`src/rtl/wave_sequencer.sv`:
```
// Burst playback sequencer: paces an external waveform generator and registers the selected sample.
// Optional macro WAVE_SEQ_SCALE_EN enables right-shift attenuation of the output by the latched shift.
module wave_sequencer (
  input  logic       clk,
  input  logic       rst,
  input  logic       start,
  input  logic       stop,
  input  logic [1:0] mode,
  input  logic [7:0] div,
  input  logic [7:0] cycles,
  input  logic [1:0] shift,
  input  logic [7:0] sin_in,
  input  logic [7:0] full_in,
  input  logic [7:0] half_in,
  input  logic       sin_sign,
  output logic       gen_rst,
  output logic       gen_step,
  output logic [7:0] wave_out,
  output logic       busy,
  output logic       done
);

  typedef enum logic [1:0] {IDLE, INIT, RUN, DONE} state_t;

  state_t     state, state_next;
  logic [1:0] mode_q, shift_q;
  logic [7:0] div_q, cycles_q;
  logic [7:0] div_cnt, period_cnt, period_next;
  logic       prev_sign;
  logic       crossing, step_hit;
  logic [7:0] sample_p0, scaled_p0;

  always_comb begin
    crossing    = prev_sign & ~sin_sign;
    period_next = (crossing && period_cnt != 8'hFF) ? period_cnt + 8'd1 : period_cnt;
    step_hit    = (div_cnt == div_q);
  end

  always_comb begin
    state_next = state;
    gen_rst    = rst;
    gen_step   = 1'b0;
    busy       = (state != IDLE);
    done       = 1'b0;
    case (state)
      IDLE: if (start && !stop) state_next = INIT;
      INIT: begin
        gen_rst    = 1'b1;
        state_next = stop ? IDLE : RUN;
      end
      RUN: begin
        gen_step = step_hit & ~rst;
        if (stop) begin
          gen_rst    = 1'b1;
          state_next = IDLE;
        end else if (cycles_q != 8'd0 && period_next == cycles_q) begin
          state_next = DONE;
        end
      end
      DONE: begin
        done       = 1'b1;
        state_next = IDLE;
      end
      default: state_next = IDLE;
    endcase
  end

  always_ff @(posedge clk) begin
    if (rst) begin
      state      <= IDLE;
      mode_q     <= 2'd0;
      shift_q    <= 2'd0;
      div_q      <= 8'd0;
      cycles_q   <= 8'd0;
      div_cnt    <= 8'd0;
      period_cnt <= 8'd0;
      prev_sign  <= 1'b0;
    end else begin
      state <= state_next;
      if (state == IDLE && state_next == INIT) begin
        mode_q   <= mode;
        shift_q  <= shift;
        div_q    <= div;
        cycles_q <= cycles;
      end
      case (state)
        INIT: begin
          div_cnt    <= 8'd0;
          period_cnt <= 8'd0;
          prev_sign  <= 1'b0;
        end
        RUN: begin
          div_cnt    <= step_hit ? 8'd0 : div_cnt + 8'd1;
          period_cnt <= period_next;
          prev_sign  <= sin_sign;
        end
        default: ;
      endcase
    end
  end

  // p0: sample select and optional attenuation
  always_comb begin
    case (mode_q)
      2'd0:    sample_p0 = sin_in;
      2'd1:    sample_p0 = full_in;
      2'd2:    sample_p0 = half_in;
      default: sample_p0 = 8'd0;
    endcase
  end

`ifdef WAVE_SEQ_SCALE_EN
  assign scaled_p0 = sample_p0 >> shift_q;
`else
  logic unused_shift;
  assign unused_shift = ^shift_q;
  assign scaled_p0    = sample_p0;
`endif

  // p1: output register, zero whenever the next cycle is not a RUN cycle
  always_ff @(posedge clk) begin
    if (rst) wave_out <= 8'd0;
    else     wave_out <= (state_next == RUN) ? scaled_p0 : 8'd0;
  end

endmodule

```
`config.mk`:
```
export PLATFORM = ihp-sg13g2
export DESIGN_NAME = wave_sequencer
export DESIGN_NICKNAME = d
export VERILOG_FILES = /design/src/rtl/wave_sequencer.sv
export SDC_FILE = /design/constraint.sdc
export NUM_CORES = 1
export LEC_CHECK = 0
export BUFFER_PORTS_ARGS = -buffer_cell sg13g2_buf_2
export CAP_MARGIN = 15
export CORE_ASPECT_RATIO = 0.5
export CORE_UTILIZATION = 30
export DETAILED_ROUTE_END_ITERATION = 7
export SLEW_MARGIN = 40
export SYNTH_ARGS = -nofsm -noshare
export SYNTH_HDL_FRONTEND = slang
export SYNTH_SLANG_ARGS = --single-unit
```
`constraint.sdc`:
```
create_clock -name clk -period 1.71 [get_ports clk]
set_clock_uncertainty 0.1 [all_clocks]
set_input_delay 0.0855 -clock clk [delete_from_list [all_inputs] [get_ports clk]]
set_output_delay 0.0855 -clock clk [all_outputs]
set_load 0.05 [all_outputs]
```
==> run_results.csv, run 1 <==
group,metric,value,unit
setup_path,rrSetupSlack,160,ps
floorplanning,n_tap_cell,0,
synthesis,syn_inst,366,
route,wl_metal3,4.418,mm
placement,gp_congestion,0.4543,
setup_path,worst-setup-path-type,"flop to flop",
route,first_pass_iters,4,
setup_path,path_cells,"and4_1 > nand3_1 > a221oi_1 > and4_1 > and3_2 > a21oi_2",
floorplanning,die_area,28490,µm²
floorplanning,rows,24,
setup_path,critPathMaxFanout,8,
final_layout,nets,554,
route,wl_per_cell,20.72,µm
route,ant_nets,0,
floorplanning,initial_core_util,0.3099,
clocking,cts_sinks,45,
sta,setup_viol,0,
job,max_cap_viol_count,0,
sta,fmax,646.4,MHz
floorplanning,die_x,221.8,µm
sta,holdWs,26.82,ps
sta,final_max_slew_viol_count,0,
sta,worst_pin_slew,311.2,ps
clocking,path_clk_slew,30,ps
global_route,grt.overflow.total,0,
sta,period_share,0.9046,
route,vias_per_cell,5.500,
final_layout,antennaDiodeCount,0,
clocking,root_buffer,"buf_8",
global_route,grtUsageTotal,0.05024,
setup_path,crit_slowest_cell,"and4_1",
power,p_leak,0.6672,µW
sta,hold_viol_final,0,
clocking,cts_tree,"built",
clocking,clk_latency,170,ps
floorplanning,coreArea,16900,µm²
sta,layout_setup_ws,163.1,ps
setup_path,startpoint_type,"flop",
route,dr.first_iter.drc_count,130,
placement,place_hpwl,8.430,mm
route,metal2_length,5.722,mm
synthesis,syn_area,5236,µm²
outcome,status,"finished clean",
sta,drv_fanout,0,
route,metal4_wirelength,342,µm
sta,rsz0062_at_grt,"no",
route,drc,0,
setup_path,worstPathArrival,1490,ps
min_path,hp-class,"primary input to flop",
placement,io_buffers,58,
clocking,numCtsBuffers,9,
synthesis,ys_types,34,
placement,dp_slack,97.48,ps
setup_path,cp_top_family,"simple AND/OR/NAND/NOR gates",
power,vdd_ir_drop_max,4.616,mV
sta,tns,0,ps
setup_path,end_kind,"flop",
synthesis,yosysSeqAreaShare,0.4210,
global_route,grt_pass1_wl,16.65,mm
synthesis,avgSynthCellArea,14.31,µm²
setup_path,worst_path_largest_cell_delay,270,ps
synthesis,ys_ff_latch,45,
sta,slew_headroom,0.8759,
floorplanning,ioPinCount,61,
setup_path,worst-path-buf-inv,0,
route,vias,2783,
setup_path,path_common_cell,"and4_1",
final_layout,drive_gt1_frac,0.1601,
global_route,grt_max_degree,9,
clocking,htree_levels,3,
synthesis,yosysWarnings,1,
setup_path,required,1650,ps
clocking,cts_buffer_depth,2,
route,wirelength,10.48,mm
global_route,antenna_found_initial,0,
power,power_density,355.6,nW/µm²
global_route,grt_pass1_vias,2832,
final_layout,syn_to_final_growth,26.13,%
final_layout,nFillCells,1092,
sta,period_minus_slack,1547,ps
floorplanning,die_h,128.4,µm
-- cells in the final DEF, fill, tap and decap left out, types with 7 or more instances in the layout --
| cell type | netlist | routed |
|---|---|---|
| nor2_1 | 23 | 23 |
| nand2_1 | 66 | 66 |
| nor2b_1 | 17 | 17 |
| nand3_1 | 15 | 15 |
| a22oi_1 | 13 | 13 |
| nor3_1 | 8 | 8 |
| dfrbpq_1 | 45 | 45 |
| buf_1 | 13 | 30 |
| inv_1 | 10 | 13 |
| buf_8 | 3 | 9 |
| and2_1 | 8 | 8 |
| o21ai_1 | 22 | 22 |
| dlygate4sd3_1 | 0 | 19 |
| nand4_1 | 10 | 10 |
| a21oi_2 | 9 | 9 |
| a21oi_1 | 43 | 43 |
| buf_2 | 6 | 58 |
| tiehi | 1 | 45 |
| xor2_1 | 8 | 8 |
| a21o_1 | 7 | 7 |
-- power by group --
group          switching (µW)  total [µW]  internal, µW
Combinational             108         209           101
Clock                     275         668           392
Sequential               16.0        1470          1460
-- cells in the mapped netlist, drive strengths merged --
cell,number,share of area
inv,11,0.012
nor2,23,0.032
nand4,10,0.021
a221oi,1,0.0028
a21oi,52,0.099
nand3b,4,0.0097
mux2,3,0.010
nand2,66,0.091
nand3,15,0.026
nor3,9,0.017
o21ai,22,0.038
xor2,8,0.022
tiehi,1,0.0014
xnor2,2,0.0055
or2,2,0.0035
a22oi,13,0.027
nor4,6,0.012
or3,3,0.0073
nand2b,6,0.011
buf,23,0.045
and4,6,0.017
and2,8,0.014
dfrbpq,45,0.42
and3,2,0.0049
nor2b,18,0.032
a21o,7,0.017
-- state kept, by name (all words and copies together) (netlist names) --
signal / flops
cycles_q: 8
div_cnt: 8
div_q: 8
period_cnt: 8
wave_out: 8
mode_q: 2
state: 2
prev_sign: 1
-- final timing paths --
check             cells after the start          end     startpoint
setup / recovery                      6  wave_out[4]  period_cnt[1]
hold / removal                        2     state[1]           stop
hold reg to reg                       2     div_q[1]       div_q[1]
setup reg to reg                      6  wave_out[4]  period_cnt[1]
-- kinds of logic (layout without fill, tap and decap cells) --
family,Yosys count,after routing,share of synthesized area
simple gates,178,178,0.2987
compound gates,95,95,0.1843
flops,45,45,0.4210
buf+inv,34,130,0.05648
xor+xnor,10,10,0.02772
mux,3,3,0.01040
other cells,1,45,0.001386
-- repair_timing --
item,in CTS,in global routing
resized for setup,0,1
endpoints found under the setup margin,0,8
setup buffers,0,0
hold buffers,19,0
hold endpoints to repair,19,0
-- layout make-up --
| class | count | area [µm²] | share of cell area |
|---|---|---|---|
| sequential | 45 | 2205 | 0.3338 |
| inverter | 11 | 61.69 | 0.009341 |
| clock buffer | 9 | 212.3 | 0.03214 |
| tie | 45 | 326.6 | 0.04945 |
| clock inverter | 3 | 16.33 | 0.002473 |
| multi-input combinational | 286 | 2729 | 0.4132 |
| timing repair buffer | 107 | 1054 | 0.1596 |
-- metrics by stage --
stage	area [µm²]	instances	power (µW)	utilization
2_1_floorplan	5556	410	1598	-
3_3_place_gp	6066	475	1666	0.3590
3_5_place_dp	6066	475	1667	0.3590
4_1_cts	6604	506	2379	0.3909
5_1_grt	6604	506	2439	0.3909
6_report	6604	506	2349	0.3909
-- routing by layer --
metal	global-route usage	share of wire	up-vias
Metal1	-	-	1542
Metal2	0.1255	0.55	1195
Metal3	0.08076	0.42	46
Metal4	0	0.033	0
Metal5	0	0	-
Note: power is estimated with default switching activity, not from simulation.
==> inputs of run 2 (changes only) <==
Settings changed: CORE_ASPECT_RATIO 0.5 to 1.5.
==> run_results.csv, run 2 (synthesis results as in run 1) <==
group,metric,value,unit
outcome,status,"finished clean",
sta,holdWs,22.09,ps
clocking,htree_levels,3,
route,vias,2875,
setup_path,critPathMaxFanout,8,
floorplanning,rows,42,
route,vias_per_cell,5.671,
clocking,path_clk_slew,30,ps
placement,io_buffers,58,
final_layout,drive_gt1_frac,0.1657,
setup_path,rr_startpoint,"period_cnt[1]",
global_route,grt.overflow.total,0,
setup_path,path_common_cell,"and4_1",
sta,period_minus_slack,1620,ps
final_layout,multi_input_area,2729,µm²
route,ant_nets,0,
setup_path,worst-path-buf-inv,1,
route,wirelength,11.20,mm
setup_path,worstPathArrival,1570,ps
sta,period_share,0.9471,
floorplanning,initial_core_util,0.3068,
global_route,grt_pass1_vias,2712,
setup_path,cp_top_family,"simple AND/OR/NAND/NOR gates",
sta,hold_viol_final,0,
global_route,grt_pass1_wl,17.31,mm
clocking,cts_tree,"built",
setup_path,worst-setup-path-type,"flop to flop",
route,wl_per_cell,22.09,µm
final_layout,syn_to_final_growth,26.51,%
global_route,grtUsageTotal,0.05544,
clocking,cts_buffer_depth,2,
placement,place_hpwl,8.892,mm
floorplanning,die_area,28120,µm²
sta,slew_headroom,0.8599,
clocking,numCtsBuffers,9,
setup_path,worst_path_largest_cell_delay,290,ps
sta,final_max_slew_viol_count,0,
setup_path,required,1660,ps
min_path,min-delay-start,"stop",
final_layout,ff_latch_area,2205,µm²
clocking,cts_sinks,45,
sta,layout_setup_ws,90.48,ps
setup_path,path_cells,"and4_1 > nand3_1 > a221oi_1 > and4_1 > and3_1 > buf_4 > a21oi_2",
clocking,root_buffer,"buf_8",
power,vdd_ir_drop_max,5.794,mV
min_path,hp-class,"primary input to flop",
floorplanning,ioPinCount,61,
setup_path,end_kind,"flop",
placement,dp_slack,126.2,ps
final_layout,nets,555,
clocking,ctsResizeCount,0,
sta,fmax,617.5,MHz
sta,worst_pin_slew,351.2,ps
floorplanning,n_tap_cell,0,
sta,drv_fanout,0,
final_layout,antennaDiodeCount,0,
clocking,clk_latency,180,ps
route,dr.first_iter.drc_count,250,
floorplanning,coreArea,17070,µm²
sta,tns,0,ps
final_layout,final_cell_mix,"nand2_1, buf_2, dfrbpq_1, tiehi, a21oi_1",
job,max_cap_viol_count,0,
sta,rsz0062_at_grt,"no",
final_layout,nFillCells,1126,
sta,setup_viol,0,
floorplanning,die_x,142.9,µm
placement,gp_congestion,0.4775,
power,p_leak,0.6749,µW
setup_path,startpoint_type,"flop",
power,power_density,355.3,nW/µm²
setup_path,startpoint,"period_cnt[1]",
setup_path,crit_slowest_cell,"and4_1",
route,drc,0,
global_route,grt_max_degree,9,
route,first_pass_iters,4,
floorplanning,die_h,196.8,µm
final_layout,final_common_cell,"nand2_1",
global_route,antenna_found_initial,0,
-- run 2: changes by cell type in the layout (fill, tap and decap cells not counted) --
cell / previous run / this run
buf_4: 0 / 1
and3_1: 1 / 2
and3_2: 1 / 0
buf_2: 58 / 61
buf_1: 30 / 27
-- run 2: worst paths after layout --
kind	to	slack, ps	cells after the start
setup / recovery	wave_out[3]	90	7
hold / removal	state[1]	20	2
setup reg to reg	wave_out[3]	90	7
hold reg to reg	div_q[2]	210	2
-- run 2: worst register-to-register path, delay by kind of cell, from the launching register on --
| kind | cells | stage delay, ps |
|---|---|---|
| AOI/OAI and AO/OA | 2 | 250 |
| buffers and inverters | 1 | 130 |
| DFF | 1 | 250 |
| and+or+nand+nor | 4 | 750 |
-- run 2: where the power goes --
part	internal, µW	total, µW	switching (µW)
clock	392	668	276
sequential	1460	1470	16.1
combinational	102	214	112
-- run 2: what timing repair did --
item | in CTS | in global routing
hold buffers | 19 | 0
endpoints found under the hold margin | 19 | 0
setup endpoints to repair | 0 | 0
setup buffers | 0 | 0
-- run 2: layout make-up --
class	instances	area share
inverter	11	0.009313
timing repair buffer	108	0.1621
sequential	45	0.3328
tie	45	0.04930
clock buffer	9	0.03205
multi-input combinational	286	0.4119
clock inverter	3	0.002465
-- run 2: routing by layer --
metal	global-route usage	wire, µm	vias to the layer above
Metal5	0	0	-
Metal4	0.001267	516	0
Metal3	0.06466	3723	101
Metal2	0.1658	6959	1230
Metal1	-	-	1544
-- run 2: metrics by stage --
step / util / cell area [µm²] / instances / power, µW
finish: 0.3881 / 6624 / 507 / 2354
global route: 0.3881 / 6624 / 507 / 2441
CTS: 0.3881 / 6624 / 507 / 2376
detailed placement: 0.3565 / 6086 / 476 / 1671
global placement: 0.3565 / 6086 / 476 / 1668
floorplan: - / 5556 / 410 / 1598
==> inputs of run 3 (changes only) <==
Settings changed: CAP_MARGIN 15 to default, PLACE_DENSITY_LB_ADDON from default to 0.1, SLEW_MARGIN 40 to 20.
==> run_results.csv, run 3 (synthesis results as in run 1) <==
group,metric,value,unit
power,p_leak,0.6675,µW
global_route,grt.overflow.total,0,
route,drc,0,
clocking,cts_sinks,45,
sta,worst_pin_slew,316.1,ps
sta,drv_fanout,0,
global_route,grtUsageTotal,0.05999,
final_layout,syn_to_final_growth,27.93,%
power,power_density,353.8,nW/µm²
sta,period_minus_slack,1582,ps
setup_path,worst-setup-path-type,"flop to flop",
clocking,cts_buffer_depth,2,
sta,period_share,0.9249,
job,max_cap_viol_count,0,
setup_path,worstPathArrival,1530,ps
placement,place_hpwl,9.562,mm
sta,hold_viol_final,0,
power,vdd_ir_drop_max,5.030,mV
route,first_pass_iters,5,
clocking,clk_latency,180,ps
route,metal4_wirelength,374,µm
final_layout,final_util,0.3924,
min_path,hp-class,"primary input to flop",
sta,slew_headroom,0.8739,
global_route,grt_pass1_vias,2914,
global_route,grt_max_degree,9,
route,wl_per_cell,22.94,µm
final_layout,nets,564,
route,wirelength,11.84,mm
clocking,numCtsBuffers,9,
route,dr.first_iter.drc_count,129,
setup_path,startpoint_type,"flop",
sta,final_max_slew_viol_count,0,
global_route,grt_pass1_wl,18.73,mm
route,wl_metal3,3.945,mm
placement,gp_congestion,0.4707,
floorplanning,die_area,28120,µm²
route,ant_nets,0,
floorplanning,die_x,142.9,µm
final_layout,nFillCells,1144,
route,vias,2819,
route,metal2_length,7.511,mm
clocking,cts_tree,"built",
sta,setup_viol,0,
setup_path,end_kind,"flop",
final_layout,final_cell_mix,"nand2_1, buf_2, dfrbpq_1, tiehi, a21oi_1",
clocking,root_buffer,"buf_8",
final_layout,drive_gt1_frac,0.1628,
global_route,antenna_found_initial,0,
placement,io_buffers,58,
floorplanning,ioPinCount,61,
setup_path,required,1660,ps
sta,tns,0,ps
sta,fmax,632.3,MHz
floorplanning,coreArea,17070,µm²
setup_path,critPathMaxFanout,8,
floorplanning,initial_core_util,0.3068,
floorplanning,rows,42,
sta,rsz0062_at_grt,"no",
outcome,status,"finished clean",
clocking,path_clk_slew,30,ps
floorplanning,die_h,196.8,µm
floorplanning,n_tap_cell,0,
clocking,htree_levels,3,
final_layout,antennaDiodeCount,0,
route,vias_per_cell,5.463,
final_layout,final_common_cell,"nand2_1",
-- run 3: cell count changes in the layout (fill, tap and decap cells not counted) --
cell / before / now
buf_1: 27 / 36
buf_2: 61 / 60
dlygate4sd3_1: 19 / 20
or3_1: 3 / 2
or3_2: 0 / 1
-- run 3: area by class of cell --
cell class	instances	area (µm²)	area share
inverters	11	61.69	0.009209
clock inverters	3	16.33	0.002438
tie cells	45	326.6	0.04875
flip-flops and latches	45	2205	0.3291
clock buffers	9	212.3	0.03169
repair buffers	117	1147	0.1712
multi-input cells	286	2731	0.4076
-- run 3: critical path: stages (launching register included) --
cell,delay [ps]
dfrbpq_1,260
and4_1,290
nand3_1,110
a221oi_1,160
and4_1,200
and3_1,140
buf_4,130
a21oi_2,60
-- run 3: path summary, 6_finish.rpt --
check	from	to	slack (ps)	depth (start not counted)
min	stop	state[1]	20	2
max	period_cnt[2]	wave_out[1]	130	7
min reg2reg	div_q[3]	div_q[3]	210	2
max reg2reg	period_cnt[2]	wave_out[1]	130	7
-- run 3: power breakdown --
group	internal, µW	switching [µW]	total, µW
combinational	106	113	220
sequential	1460	16.0	1470
clock	392	287	679
total	1950	416	2370
-- run 3: per-layer routing --
layer,GRT usage,vias up,share of wire
Metal1,-,1560,-
Metal2,0.1691,1192,0.63
Metal3,0.07695,65,0.33
Metal4,0.003009,2,0.032
Metal5,0,-,0.00051
-- run 3: through the flow --
step	hold slack [ps]	total power (µW)	instance area, µm²	std cells	setup WS [ps]
after global routing	20.37	2463	6699	516	0.9019
after floorplan	51.89	1598	5556	410	290.6
after global placement	158.1	1674	6105	479	133.2
after detailed placement	163.4	1676	6105	479	127.3
after CTS	23.52	2398	6661	511	94.79
final	24.56	2370	6699	516	128.3
-- run 3: repair_timing --
| item | CTS | global route |
|---|---|---|
| endpoints found under the hold margin | 18 | 0 |
| hold buffers | 20 | 0 |
| setup endpoints to repair | 0 | 2 |
| setup buffers | 0 | 5 |
| gates resized for setup | 0 | 1 |
